===== config.mk =====
export PLATFORM = asap7
export DESIGN_NAME = decoder_seq
export DESIGN_NICKNAME = d
export VERILOG_FILES = /design/src/rtl/decoder_pkg.sv /design/src/rtl/onehot_decode.sv /design/src/rtl/decoder_seq.sv
export SDC_FILE = /design/constraint.sdc
export NUM_CORES = 1
export LEC_CHECK = 0
export BUFFER_PORTS_ARGS = -buffer_cell BUFx2_ASAP7_75t_R
export CAP_MARGIN = 20
export CORE_AREA = 1.2 1.2 5.7 5.9
export CORNER = BC
export DETAILED_ROUTE_END_ITERATION = 10
export DIE_AREA = 0 0 6.9 7.1
export PLACE_DENSITY = 0.78
export SYNTH_ARGS = -nofsm -noshare
export SYNTH_HDL_FRONTEND = slang
export SYNTH_HIERARCHICAL = 1
export SYNTH_MINIMUM_KEEP_SIZE = 0
export SYNTH_SLANG_ARGS = --single-unit

===== constraint.sdc =====
# times in ps, capacitances in fF
create_clock -name clk -period 440 [get_ports clk]
set_input_delay 88 -clock clk [delete_from_list [all_inputs] [get_ports clk]]
set_output_delay 88 -clock clk [all_outputs]
set_load 1 [all_outputs]

===== src/rtl/decoder_pkg.sv =====
// decoder_pkg: mode encodings and FSM state type shared by the sequenced decoder
package decoder_pkg;
  localparam logic [1:0] MODE_DIRECT = 2'b00;
  localparam logic [1:0] MODE_SCAN   = 2'b01;
  localparam logic [1:0] MODE_SWEEP  = 2'b10;
  localparam logic [1:0] MODE_OFF    = 2'b11;
  typedef enum logic [1:0] {IDLE, DIRECT, SCAN, SWEEP} state_t;
endpackage


===== src/rtl/onehot_decode.sv =====
// onehot_decode: combinational SEL_W-to-2^SEL_W one-hot decoder, all zeros when disabled
module onehot_decode #(
  parameter int SEL_W = 2
) (
  input  logic                  i_en,
  input  logic [SEL_W-1:0]      i_sel,
  output logic [2**SEL_W-1:0]   o_out
);
  localparam int N_OUT = 2**SEL_W;
  assign o_out = i_en ? {{(N_OUT-1){1'b0}}, 1'b1} << i_sel : '0;
endmodule


===== src/rtl/decoder_seq.sv =====
// decoder_seq: registered one-hot decoder with direct, scan and one-shot sweep modes
module decoder_seq
  import decoder_pkg::*;
#(
  parameter int SEL_W = 2,
  parameter int DWELL = 4
) (
  input  logic                clk,
  input  logic                rst_n,
  input  logic                i_en,
  input  logic [1:0]          i_mode,
  input  logic [SEL_W-1:0]    i_sel,
  input  logic                i_start,
  output logic [2**SEL_W-1:0] o_out,
  output logic [SEL_W-1:0]    o_idx,
  output logic                o_busy,
  output logic                o_done
);
  localparam int N_OUT = 2**SEL_W;
  localparam int CW = $clog2(DWELL) + 1;
  localparam logic [CW-1:0] CNT_MAX = CW'(DWELL - 1);
  state_t r_state, w_state_nxt;
  logic [CW-1:0] r_cnt, w_cnt_nxt;
  logic [SEL_W-1:0] r_idx, w_idx_nxt;
  logic [N_OUT-1:0] r_out, w_out_nxt;
  logic r_busy, r_done, w_done_nxt;
  logic w_off, w_wrap, w_end, w_cont, w_on;
  assign w_off  = !i_en || i_mode == MODE_OFF;
  assign w_wrap = r_cnt == CNT_MAX;
  assign w_end  = r_state == SWEEP && w_wrap && r_idx == {SEL_W{1'b1}};
  assign w_on   = w_state_nxt != IDLE;
  // State register
  always_ff @(posedge clk or negedge rst_n) begin
    if (!rst_n) r_state <= IDLE;
    else        r_state <= w_state_nxt;
  end
  // Next state: off wins, then mode; a sweep runs to completion unless mode changes
  always_comb begin
    w_state_nxt = w_off                   ? IDLE   :
                  i_mode == MODE_DIRECT   ? DIRECT :
                  i_mode == MODE_SCAN     ? SCAN   :
                  r_state == SWEEP        ? (w_end ? IDLE : SWEEP) :
                  i_start                 ? SWEEP  : IDLE;
  end
  // Next outputs: staying in scan/sweep advances the dwell, any entry restarts at index 0
  always_comb begin
    w_cont     = w_state_nxt == r_state && (r_state == SCAN || r_state == SWEEP);
    w_cnt_nxt  = (w_cont && !w_wrap) ? r_cnt + 1'b1 : '0;
    w_idx_nxt  = w_state_nxt == DIRECT ? i_sel :
                 w_cont               ? r_idx + SEL_W'(w_wrap) : '0;
    w_done_nxt = !w_off && i_mode == MODE_SWEEP && w_end;
  end
  onehot_decode #(.SEL_W(SEL_W)) u_dec (
    .i_en  (w_on),
    .i_sel (w_idx_nxt),
    .o_out (w_out_nxt)
  );
  // Datapath registers: dwell counter, index and the glitch-free output flops
  always_ff @(posedge clk or negedge rst_n) begin
    if (!rst_n) begin
      r_cnt  <= '0;
      r_idx  <= '0;
      r_out  <= '0;
      r_busy <= 1'b0;
      r_done <= 1'b0;
    end else begin
      r_cnt  <= w_cnt_nxt;
      r_idx  <= w_idx_nxt;
      r_out  <= w_out_nxt;
      r_busy <= w_state_nxt == SWEEP;
      r_done <= w_done_nxt;
    end
  end
  assign o_out  = r_out;
  assign o_idx  = r_idx;
  assign o_busy = r_busy;
  assign o_done = r_done;
endmodule

Yosys cells after proc, flatten, opt, wreduce, memory -nomap -nowiden

Index checks and enable logic that the tools add are counted.

Bits in registers: 13
Input port bits: 8
Word-level logic and storage cells: 42

Add/sub/neg operators: 2
Equal/unequal tests: 10
Shifts and indexed selects: 1
Reductions and logical operators: 13
Muxes and demuxes: 10

Operator list:

| kind                | number |
|---|---|
| $mux 2              | 8 |
| $eq 2x2->1 const B  | 6 |
| $logic_and 1x1->1   | 6 |
| $eq 2x1->1 const B  | 2 |
| $mux 4              | 1 |
| $shl 1x2->4 const A | 1 |
| $add 3x1->3 const B | 1 |
| $eq 3x2->1 const B  | 1 |
| $logic_not 1->1     | 3 |
| $mux 3              | 1 |
| $add 2x1->2         | 1 |
| $eq 2x2->1          | 1 |
| $logic_not 2->1     | 1 |
| $logic_or 1x1->1    | 2 |
| $reduce_bool 2->1   | 1 |

Longest topological paths before layout

Gate-level depths: netlist (run 1).

Depth in word-level cells: 14
Gate-level depth with buffers: 7
Depth with buffers taken out: 7

Modules after synthesis

Netlist (run 1), hierarchy kept.

By module, submodules not included:

| module        | cells an instance | instances | area an instance (µm²) |
|---|---|---|---|
| decoder_seq   | 68                | 1         | 10.002 |
| onehot_decode | 6                 | 1         | 0.510 |

Worst setup path before layout (run 1)

Ideal clock, no wire load.

Path kind: reg2reg
From: register r_cnt[0]
To: register r_out[2] (netlist: o_out[2])
Data arrival time: 199.8 ps
Setup slack: 225.4 ps
Cell stages (with the launch flop): 8
Period minus slack after synthesis: 214.6 ps
Data required time: 425.2 ps
Cells stage by stage: DFFASRHQNx1 -> OR2x2 -> OR3x2 -> OR4x1 -> AND5x1 -> AO221x2 -> INVx2 -> AND3x2

Longest elaborated chain between the ends: 14
Elaborated cells between the ends (all ways): 17

Ends and longest elaborated chain:

| item                           | RTL line            | source |
|---|---|---|
| from (decl)                    | decoder_seq.sv:23   | `logic [CW-1:0] r_cnt, w_cnt_nxt;` |
| from (signal assigned)         | decoder_seq.sv:67   | `r_cnt <= w_cnt_nxt;` |
| $eq 3x2->1 (*)                 | decoder_seq.sv:29   | `assign w_wrap = r_cnt == CNT_MAX;` |
| $logic_and 1x1->1 (2 in a row) | decoder_seq.sv:30   | `assign w_end = r_state == SWEEP && w_wrap && r_idx == {SEL_W{1'b1}};` |
| $mux 2 (2 in a row)            | decoder_seq.sv:42   | `r_state == SWEEP ? (w_end ? IDLE : SWEEP) :` |
| $mux 2                         | decoder_seq.sv:41   | `i_mode == MODE_SCAN ? SCAN :` |
| $mux 2                         | decoder_seq.sv:40   | `i_mode == MODE_DIRECT ? DIRECT :` |
| $mux 2                         | decoder_seq.sv:39   | `w_state_nxt = w_off ? IDLE :` |
| $eq 2x2->1                     | decoder_seq.sv:47   | `w_cont = w_state_nxt == r_state && (r_state == SCAN \|\| r_state == SWEEP);` |
| $logic_and 1x1->1              | decoder_seq.sv:47   |  |
| $mux 2                         | decoder_seq.sv:50   | `w_cont ? r_idx + SEL_W'(w_wrap) : '0;` |
| $mux 2 (*)                     | decoder_seq.sv:49   | `w_idx_nxt = w_state_nxt == DIRECT ? i_sel :` |
| net w_idx_nxt[0]               | decoder_seq.sv:24   | `logic [SEL_W-1:0] r_idx, w_idx_nxt;` |
| $shl 1x2->4 (*)                | onehot_decode.sv:10 | `assign o_out = i_en ? {{(N_OUT-1){1'b0}}, 1'b1} << i_sel : '0;` |
| $mux 4 (*)                     | onehot_decode.sv:10 |  |
| net w_out_nxt[2]               | decoder_seq.sv:25   | `logic [N_OUT-1:0] r_out, w_out_nxt;` |
| to (signal assigned)           | decoder_seq.sv:69   | `r_out <= w_out_nxt;` |
| to (decl)                      | decoder_seq.sv:25   |  |

The timed path passes the listed nets; every way through them passes the cells marked *.

Worst setup path after layout (run 1)

Ends and elaborated chain as after synthesis.

==> results.json, run 1 <==
{
  "start_kind": "flop",
  "cts_tree": "built",
  "cts_resized": 0,
  "timing_hold_violations_final": 0,
  "maxSlewHeadroom": 0.828,
  "synth.avg_cell_area_sq_um": 0.142,
  "count_of_unique_library_cells_instantiated_by_yosys": 25,
  "clock_tree.buffer_depth": 2,
  "wl_um": 173,
  "finalSetupTns_ps": 0,
  "drt-vias-per-instance": 5.52,
  "grt_setup_unrepaired": "false",
  "irDropWorstVdd_uv": 1530,
  "routabilityCongestion": 0.498,
  "critPathLaunch": "r_cnt[0]",
  "period_utilisation_layout": 0.514,
  "endpoint_kind": "flop",
  "drv.max_cap_violation_count": 0,
  "fp-row-count": 16,
  "worst_skew_pair.late_latency_ps": 30,
  "total_power_uw": 66.8,
  "post-cts-setup-buffers": 0,
  "ant_nets": 0,
  "path_max_fanout": 4,
  "timing.fmax_mhz": 4420,
  "clk_pin_slew_ps": 17,
  "timing.critical_path.arrival_ps": 243,
  "finalMaxSlewViolations": 0,
  "grt_pass1_wl_um": 286,
  "drc_errors": 0,
  "grt_usage": 0.0462,
  "floorplan.initialDensity": 0.550,
  "place.port_buffers": 15,
  "synth.yosys.seq_area_share": 0.469,
  "postPlaceCellArea_sq_um": 12.8,
  "period_needed_ps": 226,
  "hold_class": "in -> async",
  "synthDominantCellAreaShare": 0.469,
  "stdcell_area_sq_um": 13.1,
  "max_slew.worst_pin.slew_ps": 55.2,
  "post_synth_instance_area_sq_um": 10.5,
  "largest_net_degree_at_the_start_of_global_routing": 14,
  "grt.m4_usage": 0.0158,
  "post_route_cells_drive_above_1_share": 0.437,
  "dp_hpwl_um": 147,
  "final_util": 0.686,
  "number_of_register_bits_inferred_by_synthesis": 13,
  "worst_setup_skew_after_layout_ps": 2.00,
  "r2r-start": "r_cnt[0]",
  "drt-pass1-iter-count": 3,
  "leakage_uw": 0.00596,
  "htree_levels": 1,
  "worst_slack_ps": 214,
  "detailroute.via_count": 745,
  "dieArea_sq_um": 49.0,
  "area.growth.synth_to_final_pct": 24.8,
  "antennaDiodeCount": 0,
  "report.final.setup_viol": 0,
  "mostFrequentLayoutCells": "BUFx2_ASAP7_75t_R (19), INVx1_ASAP7_75t_R (14), DFFASRHQNx1_ASAP7_75t_R (13), TIEHIx1_ASAP7_75t_R (13), OA21x2_ASAP7_75t_R (6)",
  "power.density_cell_area_mw_per_mm2": 5090,
  "critPathRequiredTime_ps": 457,
  "m2_usage": 0.0834,
  "worstSetupPathType": "reg -> reg",
  "nNetsFinal": 112,
  "coreArea_sq_um": 19.1,
  "post_synth_inst_count": 74,
  "numClockSinks": 13,
  "outcome": "completed",
  "routedWlPerCell_um": 1.28,
  "layout.cells.most_common": "BUFx2_ASAP7_75t_R",
  "drt_first_iter_violations": 15,
  "cts.hold.buffers_added": 0,
  "io_pins": 16,
  "grt_overflow_total": 0,
  "clock_tree.root_cell": "BUFx2_ASAP7_75t_R",
  "yosys_warnings": 33,
  "global_route.usage.m3": 0.0959,
  "gr-max-usage-layer": "M3",
  "first_global_vias": 709,
  "synth_top_cells_by_area": "DFFASRHQNx1_ASAP7_75t_R (47%), INVx1_ASAP7_75t_R (5.8%), OA21x2_ASAP7_75t_R (5.8%)",
  "numCtsBuffers": 3,
  "die_height_um": 7.10,
  "synth_top_cell_by_area": "DFFASRHQNx1_ASAP7_75t_R",
  "die_width_um": 6.90,
  "dp_worst_setup_slack_ps": 204
}
[critical path, stage by stage, from the launching register on]
cell and delay, ps:
DFFASRHQNx1_ASAP7_75t_R 52, OR2x2_ASAP7_75t_R 22, OR3x2_ASAP7_75t_R 28, OR4x1_ASAP7_75t_R 32, AND5x1_ASAP7_75t_R 20, AO221x2_ASAP7_75t_R 30, INVx2_ASAP7_75t_R 7, AND3x2_ASAP7_75t_R 20
[synth_stat cells]
cell and count:
OR4x1_ASAP7_75t_R 2, AND3x2_ASAP7_75t_R 3, AND3x1_ASAP7_75t_R 4, BUFx6f_ASAP7_75t_R 1, NOR2x1_ASAP7_75t_R 3, XNOR2x2_ASAP7_75t_R 1, OR2x2_ASAP7_75t_R 2, AO21x1_ASAP7_75t_R 1
NOR3x1_ASAP7_75t_R 1, XOR2x2_ASAP7_75t_R 1, OA21x2_ASAP7_75t_R 6, AND2x2_ASAP7_75t_R 4, INVx1_ASAP7_75t_R 14, NAND2x1_ASAP7_75t_R 1, INVx2_ASAP7_75t_R 2, OA211x2_ASAP7_75t_R 1
TIEHIx1_ASAP7_75t_R 1, AO221x2_ASAP7_75t_R 2, AND5x1_ASAP7_75t_R 3, OA31x2_ASAP7_75t_R 1, OR3x2_ASAP7_75t_R 2, AND4x1_ASAP7_75t_R 3, DFFASRHQNx1_ASAP7_75t_R 13, BUFx3_ASAP7_75t_R 1
NOR2x2_ASAP7_75t_R 1
[kinds of logic after synthesis]
| group | Yosys count | synth area share |
|---|---|---|
| and+or+nand+nor | 29 | 0.276 |
| other | 1 | 0.00416 |
| buffers and inverters | 18 | 0.0915 |
| AOI/OAI and AO/OA | 11 | 0.129 |
| xor gates and xnor gates | 2 | 0.0305 |
| DFF | 13 | 0.469 |
[through the flow]
| step | hold slack [ps] | cells |
|---|---|---|
| after floorplan | 59.6 | 86 |
| after global placement | 61.5 | 131 |
| after detailed placement | 62.0 | 131 |
| after CTS | 58.9 | 135 |
| after global routing | 58.5 | 135 |
| final | 58.1 | 135 |
[report_power, final]
group	switching, uW	total (uW)	internal [uW]	leakage (uW)
clock network	13.6	25.7	12.1	0.000174
registers	1.28	28.7	27.5	0.00133
logic	7.17	12.4	5.24	0.00446
[layout make-up]
cell class,instances,area (sq um)
Tie cell,13,0.569
Clock buffer,4,0.292
Tap cell,32,0.933
Timing Repair Buffer,15,1.09
Multi-Input combinational cell,42,4.58
Inverter,16,0.729
Fill cell,118,6.01
Sequential cell,13,4.93
[routing by layer]
layer  wire length, um  share of wire  up-vias
M7                   0              0        -
M1                   -              -      293
M2                  56           0.32      396
M5                  12          0.069        0
M6                   0              0        0
M4                  14          0.081       13
M3                  89           0.51       43
[path summary, 6_finish.rpt]
kind	end	slack [ps]	depth (start not counted)
setup / recovery	o_out[2]	214	7
hold / removal	o_out[1]	58	1
setup reg to reg	o_out[2]	214	7
hold reg to reg	r_cnt[0]	62	2
max in group asynchronous	o_idx[0]	372	1
min in group clk	r_cnt[0]	62	2
[sequential cells by signal (all words and copies together), names as in the netlist]
name	count
o_out	4
r_cnt	3
o_idx	2
r_state	2
o_busy	1
o_done	1
No activity file was read; power rests on OpenSTA's default activity.
==> run 2: changes to the inputs <==
--- a/config.mk
+++ b/config.mk
@@ -7,11 +7,11 @@
 export LEC_CHECK = 0
 export BUFFER_PORTS_ARGS = -buffer_cell BUFx2_ASAP7_75t_R
 export CAP_MARGIN = 20
-export CORE_AREA = 1.2 1.2 5.7 5.9
+export CORE_AREA = 1.2 1.2 6 6.2
 export CORNER = BC
 export DETAILED_ROUTE_END_ITERATION = 10
-export DIE_AREA = 0 0 6.9 7.1
-export PLACE_DENSITY = 0.78
+export DIE_AREA = 0 0 7.2 7.4
+export PLACE_DENSITY = 0.73
 export SYNTH_ARGS = -nofsm -noshare
 export SYNTH_HDL_FRONTEND = slang
 export SYNTH_HIERARCHICAL = 1
==> constraint.sdc (replaced) <==
# times in ps, capacitances in fF
create_clock -name clk -period 190 [get_ports clk]
set_input_delay 38 -clock clk [delete_from_list [all_inputs] [get_ports clk]]
set_output_delay 38 -clock clk [all_outputs]
set_load 1 [all_outputs]
==> results.json, run 2 (synthesized netlist as in run 1, its figures left out) <==
{
  "report.final.setup_viol": 4,
  "antennaDiodeCount": 0,
  "routedWlPerCell_um": 1.32,
  "floorplan.initialDensity": 0.482,
  "area.growth.synth_to_final_pct": 32.0,
  "r2r-start": "r_cnt[1]",
  "maxSlewHeadroom": 0.850,
  "power.density_cell_area_mw_per_mm2": 11400,
  "worst_hold_slack_ps": 7.85,
  "worst_setup_skew_after_layout_ps": 2.59,
  "grt_setup_unrepaired": "true",
  "numCtsBuffers": 3,
  "cts_tree": "built",
  "routabilityCongestion": 0.495,
  "routed-wl-m3_um": 90,
  "irDropWorstVdd_uv": 5810,
  "critical-path-max-stage-delay_ps": 45,
  "worst_skew_pair.late_latency_ps": 30,
  "clock_tree.root_cell": "BUFx2_ASAP7_75t_R",
  "mostFrequentLayoutCells": "BUFx2_ASAP7_75t_R (19), INVx1_ASAP7_75t_R (14), DFFASRHQNx1_ASAP7_75t_R (13), TIEHIx1_ASAP7_75t_R (13), BUFx3_ASAP7_75t_R (8)",
  "drv.max_cap_violation_count": 0,
  "worst_slack_ps": -21.9,
  "grt_usage": 0.0492,
  "die_height_um": 7.40,
  "drt-pass1-iter-count": 2,
  "grt_overflow_total": 0,
  "postPlaceCellArea_sq_um": 13.5,
  "violations": "negative setup slack",
  "endpoint_kind": "flop",
  "period_utilisation_layout": 1.12,
  "io_pins": 16,
  "worstSetupPathType": "reg -> reg",
  "leakage_uw": 0.00691,
  "clk_pin_slew_ps": 18,
  "timing.critical_path.arrival_ps": 228,
  "timing.fmax_mhz": 4720,
  "die_width_um": 7.20,
  "drt-vias-per-instance": 5.39,
  "finalMaxSlewViolations": 0,
  "highest-signal-layer": "M5",
  "dp_worst_setup_slack_ps": -16.9,
  "post_route_cells_drive_above_1_share": 0.477,
  "drc_errors": 0,
  "dieArea_sq_um": 53.3,
  "wl_m4_um": 17,
  "fp-row-count": 17,
  "drt_first_iter_violations": 16,
  "finalSetupTns_ps": -75.0,
  "ff2ff_path_depth": 7,
  "timing.critical_path.cells": "OR2x2 > OR3x2 > OR4x1 > AND5x1 > AO221x2 > INVx2 > AND3x2",
  "routedLengthm2_um": 77,
  "clock_tree.buffer_depth": 2,
  "detailroute.via_count": 781,
  "critical_path.slowest_cell": "DFFASRHQNx1_ASAP7_75t_R",
  "flip_flop_count_of_the_largest_register_all_copies_and_words_added": 4,
  "wl_um": 191,
  "hold_class": "in -> async",
  "dp_hpwl_um": 155,
  "largest_net_degree_at_the_start_of_global_routing": 14,
  "nNetsFinal": 120,
  "grt_pass1_wl_um": 327,
  "final_util": 0.636,
  "max_slew.worst_pin.slew_ps": 48.0,
  "numClockSinks": 13,
  "outcome": "complete, but fails checks",
  "htree_levels": 1,
  "period_needed_ps": 212,
  "first_global_vias": 725,
  "timing.reg2reg.setup_slack_ps": -22,
  "cts_resized": 0,
  "place.port_buffers": 15,
  "critPathRequiredTime_ps": 207,
  "start_kind": "flop",
  "ant_nets": 0,
  "stdcell_area_sq_um": 13.9,
  "coreArea_sq_um": 21.8,
  "path_max_fanout": 4,
  "layout.cells.most_common": "BUFx2_ASAP7_75t_R",
  "timing_hold_violations_final": 0,
  "regToRegEndpoint": "o_out[1]"
}
==> run 2: cell count changes in the layout (fill, tap and decap cells not counted) <==
cell	delta
BUFx3_ASAP7_75t_R	+8
==> run 2: power by group <==
part	switching [uW]	total [uW]	internal, uW
sequential	2.62	66.2	63.5
combinational	17.8	32.0	14.2
clock	32.7	60.6	28.0
==> run 2: how the worst max path moves through the flow <==
| stage | end | cells after the start | slack [ps] | start |
|---|---|---|---|---|
| after detailed placement | o_out[1] | 7 | -17 | r_cnt[1] |
| after floorplan | o_out[2] | 7 | -22 | r_cnt[0] |
| after global routing | o_out[1] | 7 | -27 | r_cnt[1] |
| after global placement | o_out[0] | 7 | -15 | r_cnt[1] |
| after CTS | o_out[1] | 7 | -21 | r_cnt[1] |
| final | o_out[1] | 7 | -22 | r_cnt[1] |
==> run 2: worst max-delay path: cells and delay by family, from the launching register on <==
kind	cells	cell delay, ps
DFF	1	45
buffers and inverters	1	7
and+or+nand+nor	5	116
AOI/OAI and AO/OA	1	30
==> run 2: through the flow <==
stage,total power (uW),instances
2_1_floorplan,89.5,86
3_3_place_gp,99.3,140
3_5_place_dp,99.7,140
4_1_cts,159,144
5_1_grt,166,145
6_report,159,145
==> run 2: layout make-up <==
class | count | area, sq um
well taps | 34 | 0.991
flip-flops and latches | 13 | 4.93
repair buffers | 23 | 1.79
clock buffers | 4 | 0.292
inverters | 16 | 0.729
fillers | 134 | 7.93
multi-input cells | 42 | 4.58
tie cells | 13 | 0.569
==> run 2: repair_timing <==
| action | CTS | global route |
|---|---|---|
| pin swaps | 1 | 0 |
| setup buffers | 0 | 1 |
| hold buffers | 0 | 0 |
| endpoints found under the setup margin | 4 | 5 |
| endpoints found under the hold margin | 0 | 0 |
==> run 2: per-layer routing <==
layer / GRT usage / vias up
M3: 0.0927 / 52
M2: 0.117 / 413
M6: 0 / 0
M5: 0.0202 / 0
M4: 0.0112 / 7
M1: - / 309
M7: 0 / -
==> run 3: changes to the inputs <==
--- a/config.mk
+++ b/config.mk
@@ -5,13 +5,15 @@
 export SDC_FILE = /design/constraint.sdc
 export NUM_CORES = 1
 export LEC_CHECK = 0
+export ABC_AREA = 1
 export BUFFER_PORTS_ARGS = -buffer_cell BUFx2_ASAP7_75t_R
 export CAP_MARGIN = 20
 export CORE_AREA = 1.2 1.2 6 6.2
 export CORNER = BC
 export DETAILED_ROUTE_END_ITERATION = 10
 export DIE_AREA = 0 0 7.2 7.4
-export PLACE_DENSITY = 0.73
+export GPL_TIMING_DRIVEN = 1
+export PLACE_DENSITY = 0.72
 export SYNTH_ARGS = -nofsm -noshare
 export SYNTH_HDL_FRONTEND = slang
 export SYNTH_HIERARCHICAL = 1
==> results.json, run 3 <==
{
  "regToRegEndpoint": "o_out[0]",
  "wl_um": 172,
  "routedLengthm2_um": 64,
  "antennaDiodeCount": 0,
  "timing.reg2reg.setup_slack_ps": -5,
  "grt_setup_unrepaired": "true",
  "drt-pass1-iter-count": 2,
  "post_synth_fa_ha_maj_area_fraction": 0,
  "routabilityCongestion": 0.485,
  "die_height_um": 7.40,
  "start_kind": "flop",
  "violations": "negative setup slack",
  "power.density_cell_area_mw_per_mm2": 11100,
  "timing.critical_path.buf_inv": 1,
  "total_placed_cells_including_tap_cells": 147,
  "max_slew.worst_pin.slew_ps": 41.3,
  "numCtsBuffers": 3,
  "commonest_cells_in_the_synthesized_netlist": "INVx1_ASAP7_75t_R (16), DFFASRHQNx1_ASAP7_75t_R (13), NOR2x1_ASAP7_75t_R (8)",
  "ys.flop_type": "DFFASRHQNx1_ASAP7_75t_R",
  "synth.avg_cell_area_sq_um": 0.142,
  "timing.critical_path.arrival_ps": 212,
  "nNetsFinal": 132,
  "area.growth.synth_to_final_pct": 46.7,
  "critical-path-max-stage-delay_ps": 51,
  "clock_tree.buffer_depth": 2,
  "finalNonFillerCells": 157,
  "worstSetupPathType": "reg -> reg",
  "cts_tree": "built",
  "post_synth_inst_count": 72,
  "hold_class": "in -> async",
  "drt-vias-per-instance": 4.54,
  "critical-path-top-delay-family": "compound AO/OA/AOI/OAI gates",
  "floorplan.initialDensity": 0.470,
  "routedWlPerCell_um": 1.10,
  "grt_overflow_total": 0,
  "ant_nets": 0,
  "synthDominantCellAreaShare": 0.481,
  "period_needed_ps": 195,
  "synth-simple-area-share": 0.257,
  "report.final.setup_viol": 4,
  "dieArea_sq_um": 53.3,
  "critPathRequiredTime_ps": 207,
  "synth_top_cells_by_area": "DFFASRHQNx1_ASAP7_75t_R (48%), INVx1_ASAP7_75t_R (6.8%), NOR2x1_ASAP7_75t_R (6.8%)",
  "die_width_um": 7.20,
  "wl_m4_um": 14,
  "io_pins": 16,
  "period_utilisation_layout": 1.03,
  "worst_slack_ps": -5.15,
  "timing.fmax_mhz": 5120,
  "grt_usage": 0.0457,
  "count_of_unique_library_cells_instantiated_by_yosys": 23,
  "drt_first_iter_violations": 21,
  "number_of_register_bits_inferred_by_synthesis": 13,
  "yosys_warnings": 33,
  "leakage_uw": 0.00771,
  "mostFrequentLayoutCells": "BUFx3_ASAP7_75t_R (20), BUFx2_ASAP7_75t_R (19), INVx1_ASAP7_75t_R (16)",
  "numClockSinks": 13,
  "largest_net_degree_at_the_start_of_global_routing": 14,
  "clk_pin_slew_ps": 17,
  "async_set_or_reset_register_ratio_after_synthesis": 1.00,
  "timing_hold_violations_final": 0,
  "worst_skew_pair.late_latency_ps": 30,
  "worst_setup_skew_after_layout_ps": 1.92,
  "flip_flop_count_of_the_largest_register_all_copies_and_words_added": 4,
  "first_global_vias": 688,
  "synth.yosys.seq_area_share": 0.481,
  "clock_tree.root_cell": "BUFx2_ASAP7_75t_R",
  "postPlaceCellArea_sq_um": 14.2,
  "final_util": 0.689,
  "irDropWorstVdd_uv": 4040,
  "finalSetupTns_ps": -14.4,
  "ff2ff_path_depth": 10,
  "post_synth_instance_area_sq_um": 10.3,
  "finalMaxSlewViolations": 0,
  "cts.hold.buffers_added": 0,
  "synth_comb_area_leader": "simple AND/OR/NAND/NOR gates",
  "drc_errors": 0,
  "cts_resized": 0,
  "coreArea_sq_um": 21.8,
  "place.port_buffers": 15,
  "synth_compound_gate_area_share": 0.111,
  "timing.critical_path.cells": "NOR2x2 > NAND3x2 > OAI21x1 > AOI21x1 > NOR2x2 > OAI21x1 > OAI21x1 > INVx2 > NAND2x2 > NOR2x1",
  "synth_top_cell_by_area": "DFFASRHQNx1_ASAP7_75t_R",
  "detailroute.via_count": 713,
  "path_max_fanout": 4,
  "outcome": "complete, but fails checks",
  "synthMostInstantiatedCell": "INVx1_ASAP7_75t_R",
  "stdcell_area_sq_um": 15.0,
  "maxSlewHeadroom": 0.871,
  "r2r-start": "r_cnt[1]",
  "fraction_of_synthesized_cell_area_in_xor_and_xnor_cells": 0.0469,
  "routed-wl-m3_um": 84,
  "critical_path.slowest_cell": "DFFASRHQNx1_ASAP7_75t_R",
  "layout.cells.most_common": "BUFx3_ASAP7_75t_R",
  "htree_levels": 1,
  "fp-row-count": 17,
  "grt_pass1_wl_um": 294,
  "critical_path.most_common_cell": "OAI21x1_ASAP7_75t_R",
  "dp_hpwl_um": 141,
  "drv.max_cap_violation_count": 0,
  "endpoint_kind": "flop",
  "post_route_cells_drive_above_1_share": 0.431
}
## run 3: changes by cell type after synthesis, sizes merged, moves of 3 or more
cell	delta
OA21	-6
NAND2	+5
INV	+3
AND3	-6
NOR2	+6
AND5	-3
OAI21	+4
## run 3: final cells by class
type | count | area [sq um]
multi-input cells | 38 | 4.39
fillers | 121 | 6.78
repair buffers | 36 | 2.99
flip-flops and latches | 13 | 4.93
tie cells | 13 | 0.569
inverters | 19 | 0.875
clock buffers | 4 | 0.292
well taps | 34 | 0.991
## run 3: cell families (layout without fill, tap and decap cells)
group	Yosys count	in the layout
AOI/OAI and AO/OA	9	9
xor gates and xnor gates	3	3
buffers and inverters	20	59
DFF	13	13
other	1	13
and+or+nand+nor	26	26
## run 3: repair_timing
item / 4_1_cts / 5_1_grt
setup endpoints to repair: 4 / 5
setup buffers: 2 / 4
pin swaps: 2 / 4
## run 3: worst max path at each step
stage / from / end / slack [ps] / cells past startpoint
floorplan: r_cnt[0] / o_out[0] / -15 / 10
global placement: i_mode[0] / o_out[0] / -5 / 12
detailed placement: i_mode[0] / o_out[0] / -7 / 12
CTS: r_state[0] / o_out[1] / -6 / 11
global route: r_state[1] / o_out[1] / -14 / 11
finish: r_cnt[1] / o_out[0] / -5 / 10
## run 3: stage by stage
step                hold slack (ps)  setup WS (ps)  power, uW
floorplan                      21.1          -14.8       89.6
global placement               42.5          -4.60        104
detailed placement             42.6          -7.28        105
CTS                            8.72          -5.97        165
global route                   8.09          -13.6        174
finish                         7.74          -5.15        167
## run 3: report_power, final
part | internal (uW) | leakage (uW) | switching, uW
clock network | 28.0 | 0.000174 | 32.5
registers | 63.6 | 0.00133 | 2.00
logic | 19.1 | 0.00621 | 21.7
total | 111 | 0.00771 | 56.1
## run 3: metal layers
layer | up-vias | track usage | share of wire
M2 | 375 | 0.0950 | 0.37
M6 | 0 | 0 | 0
M7 | - | 0 | 0
M3 | 29 | 0.0865 | 0.49
M4 | 6 | 0.0136 | 0.081
M5 | 0 | 0.0311 | 0.047
M1 | 303 | - | -
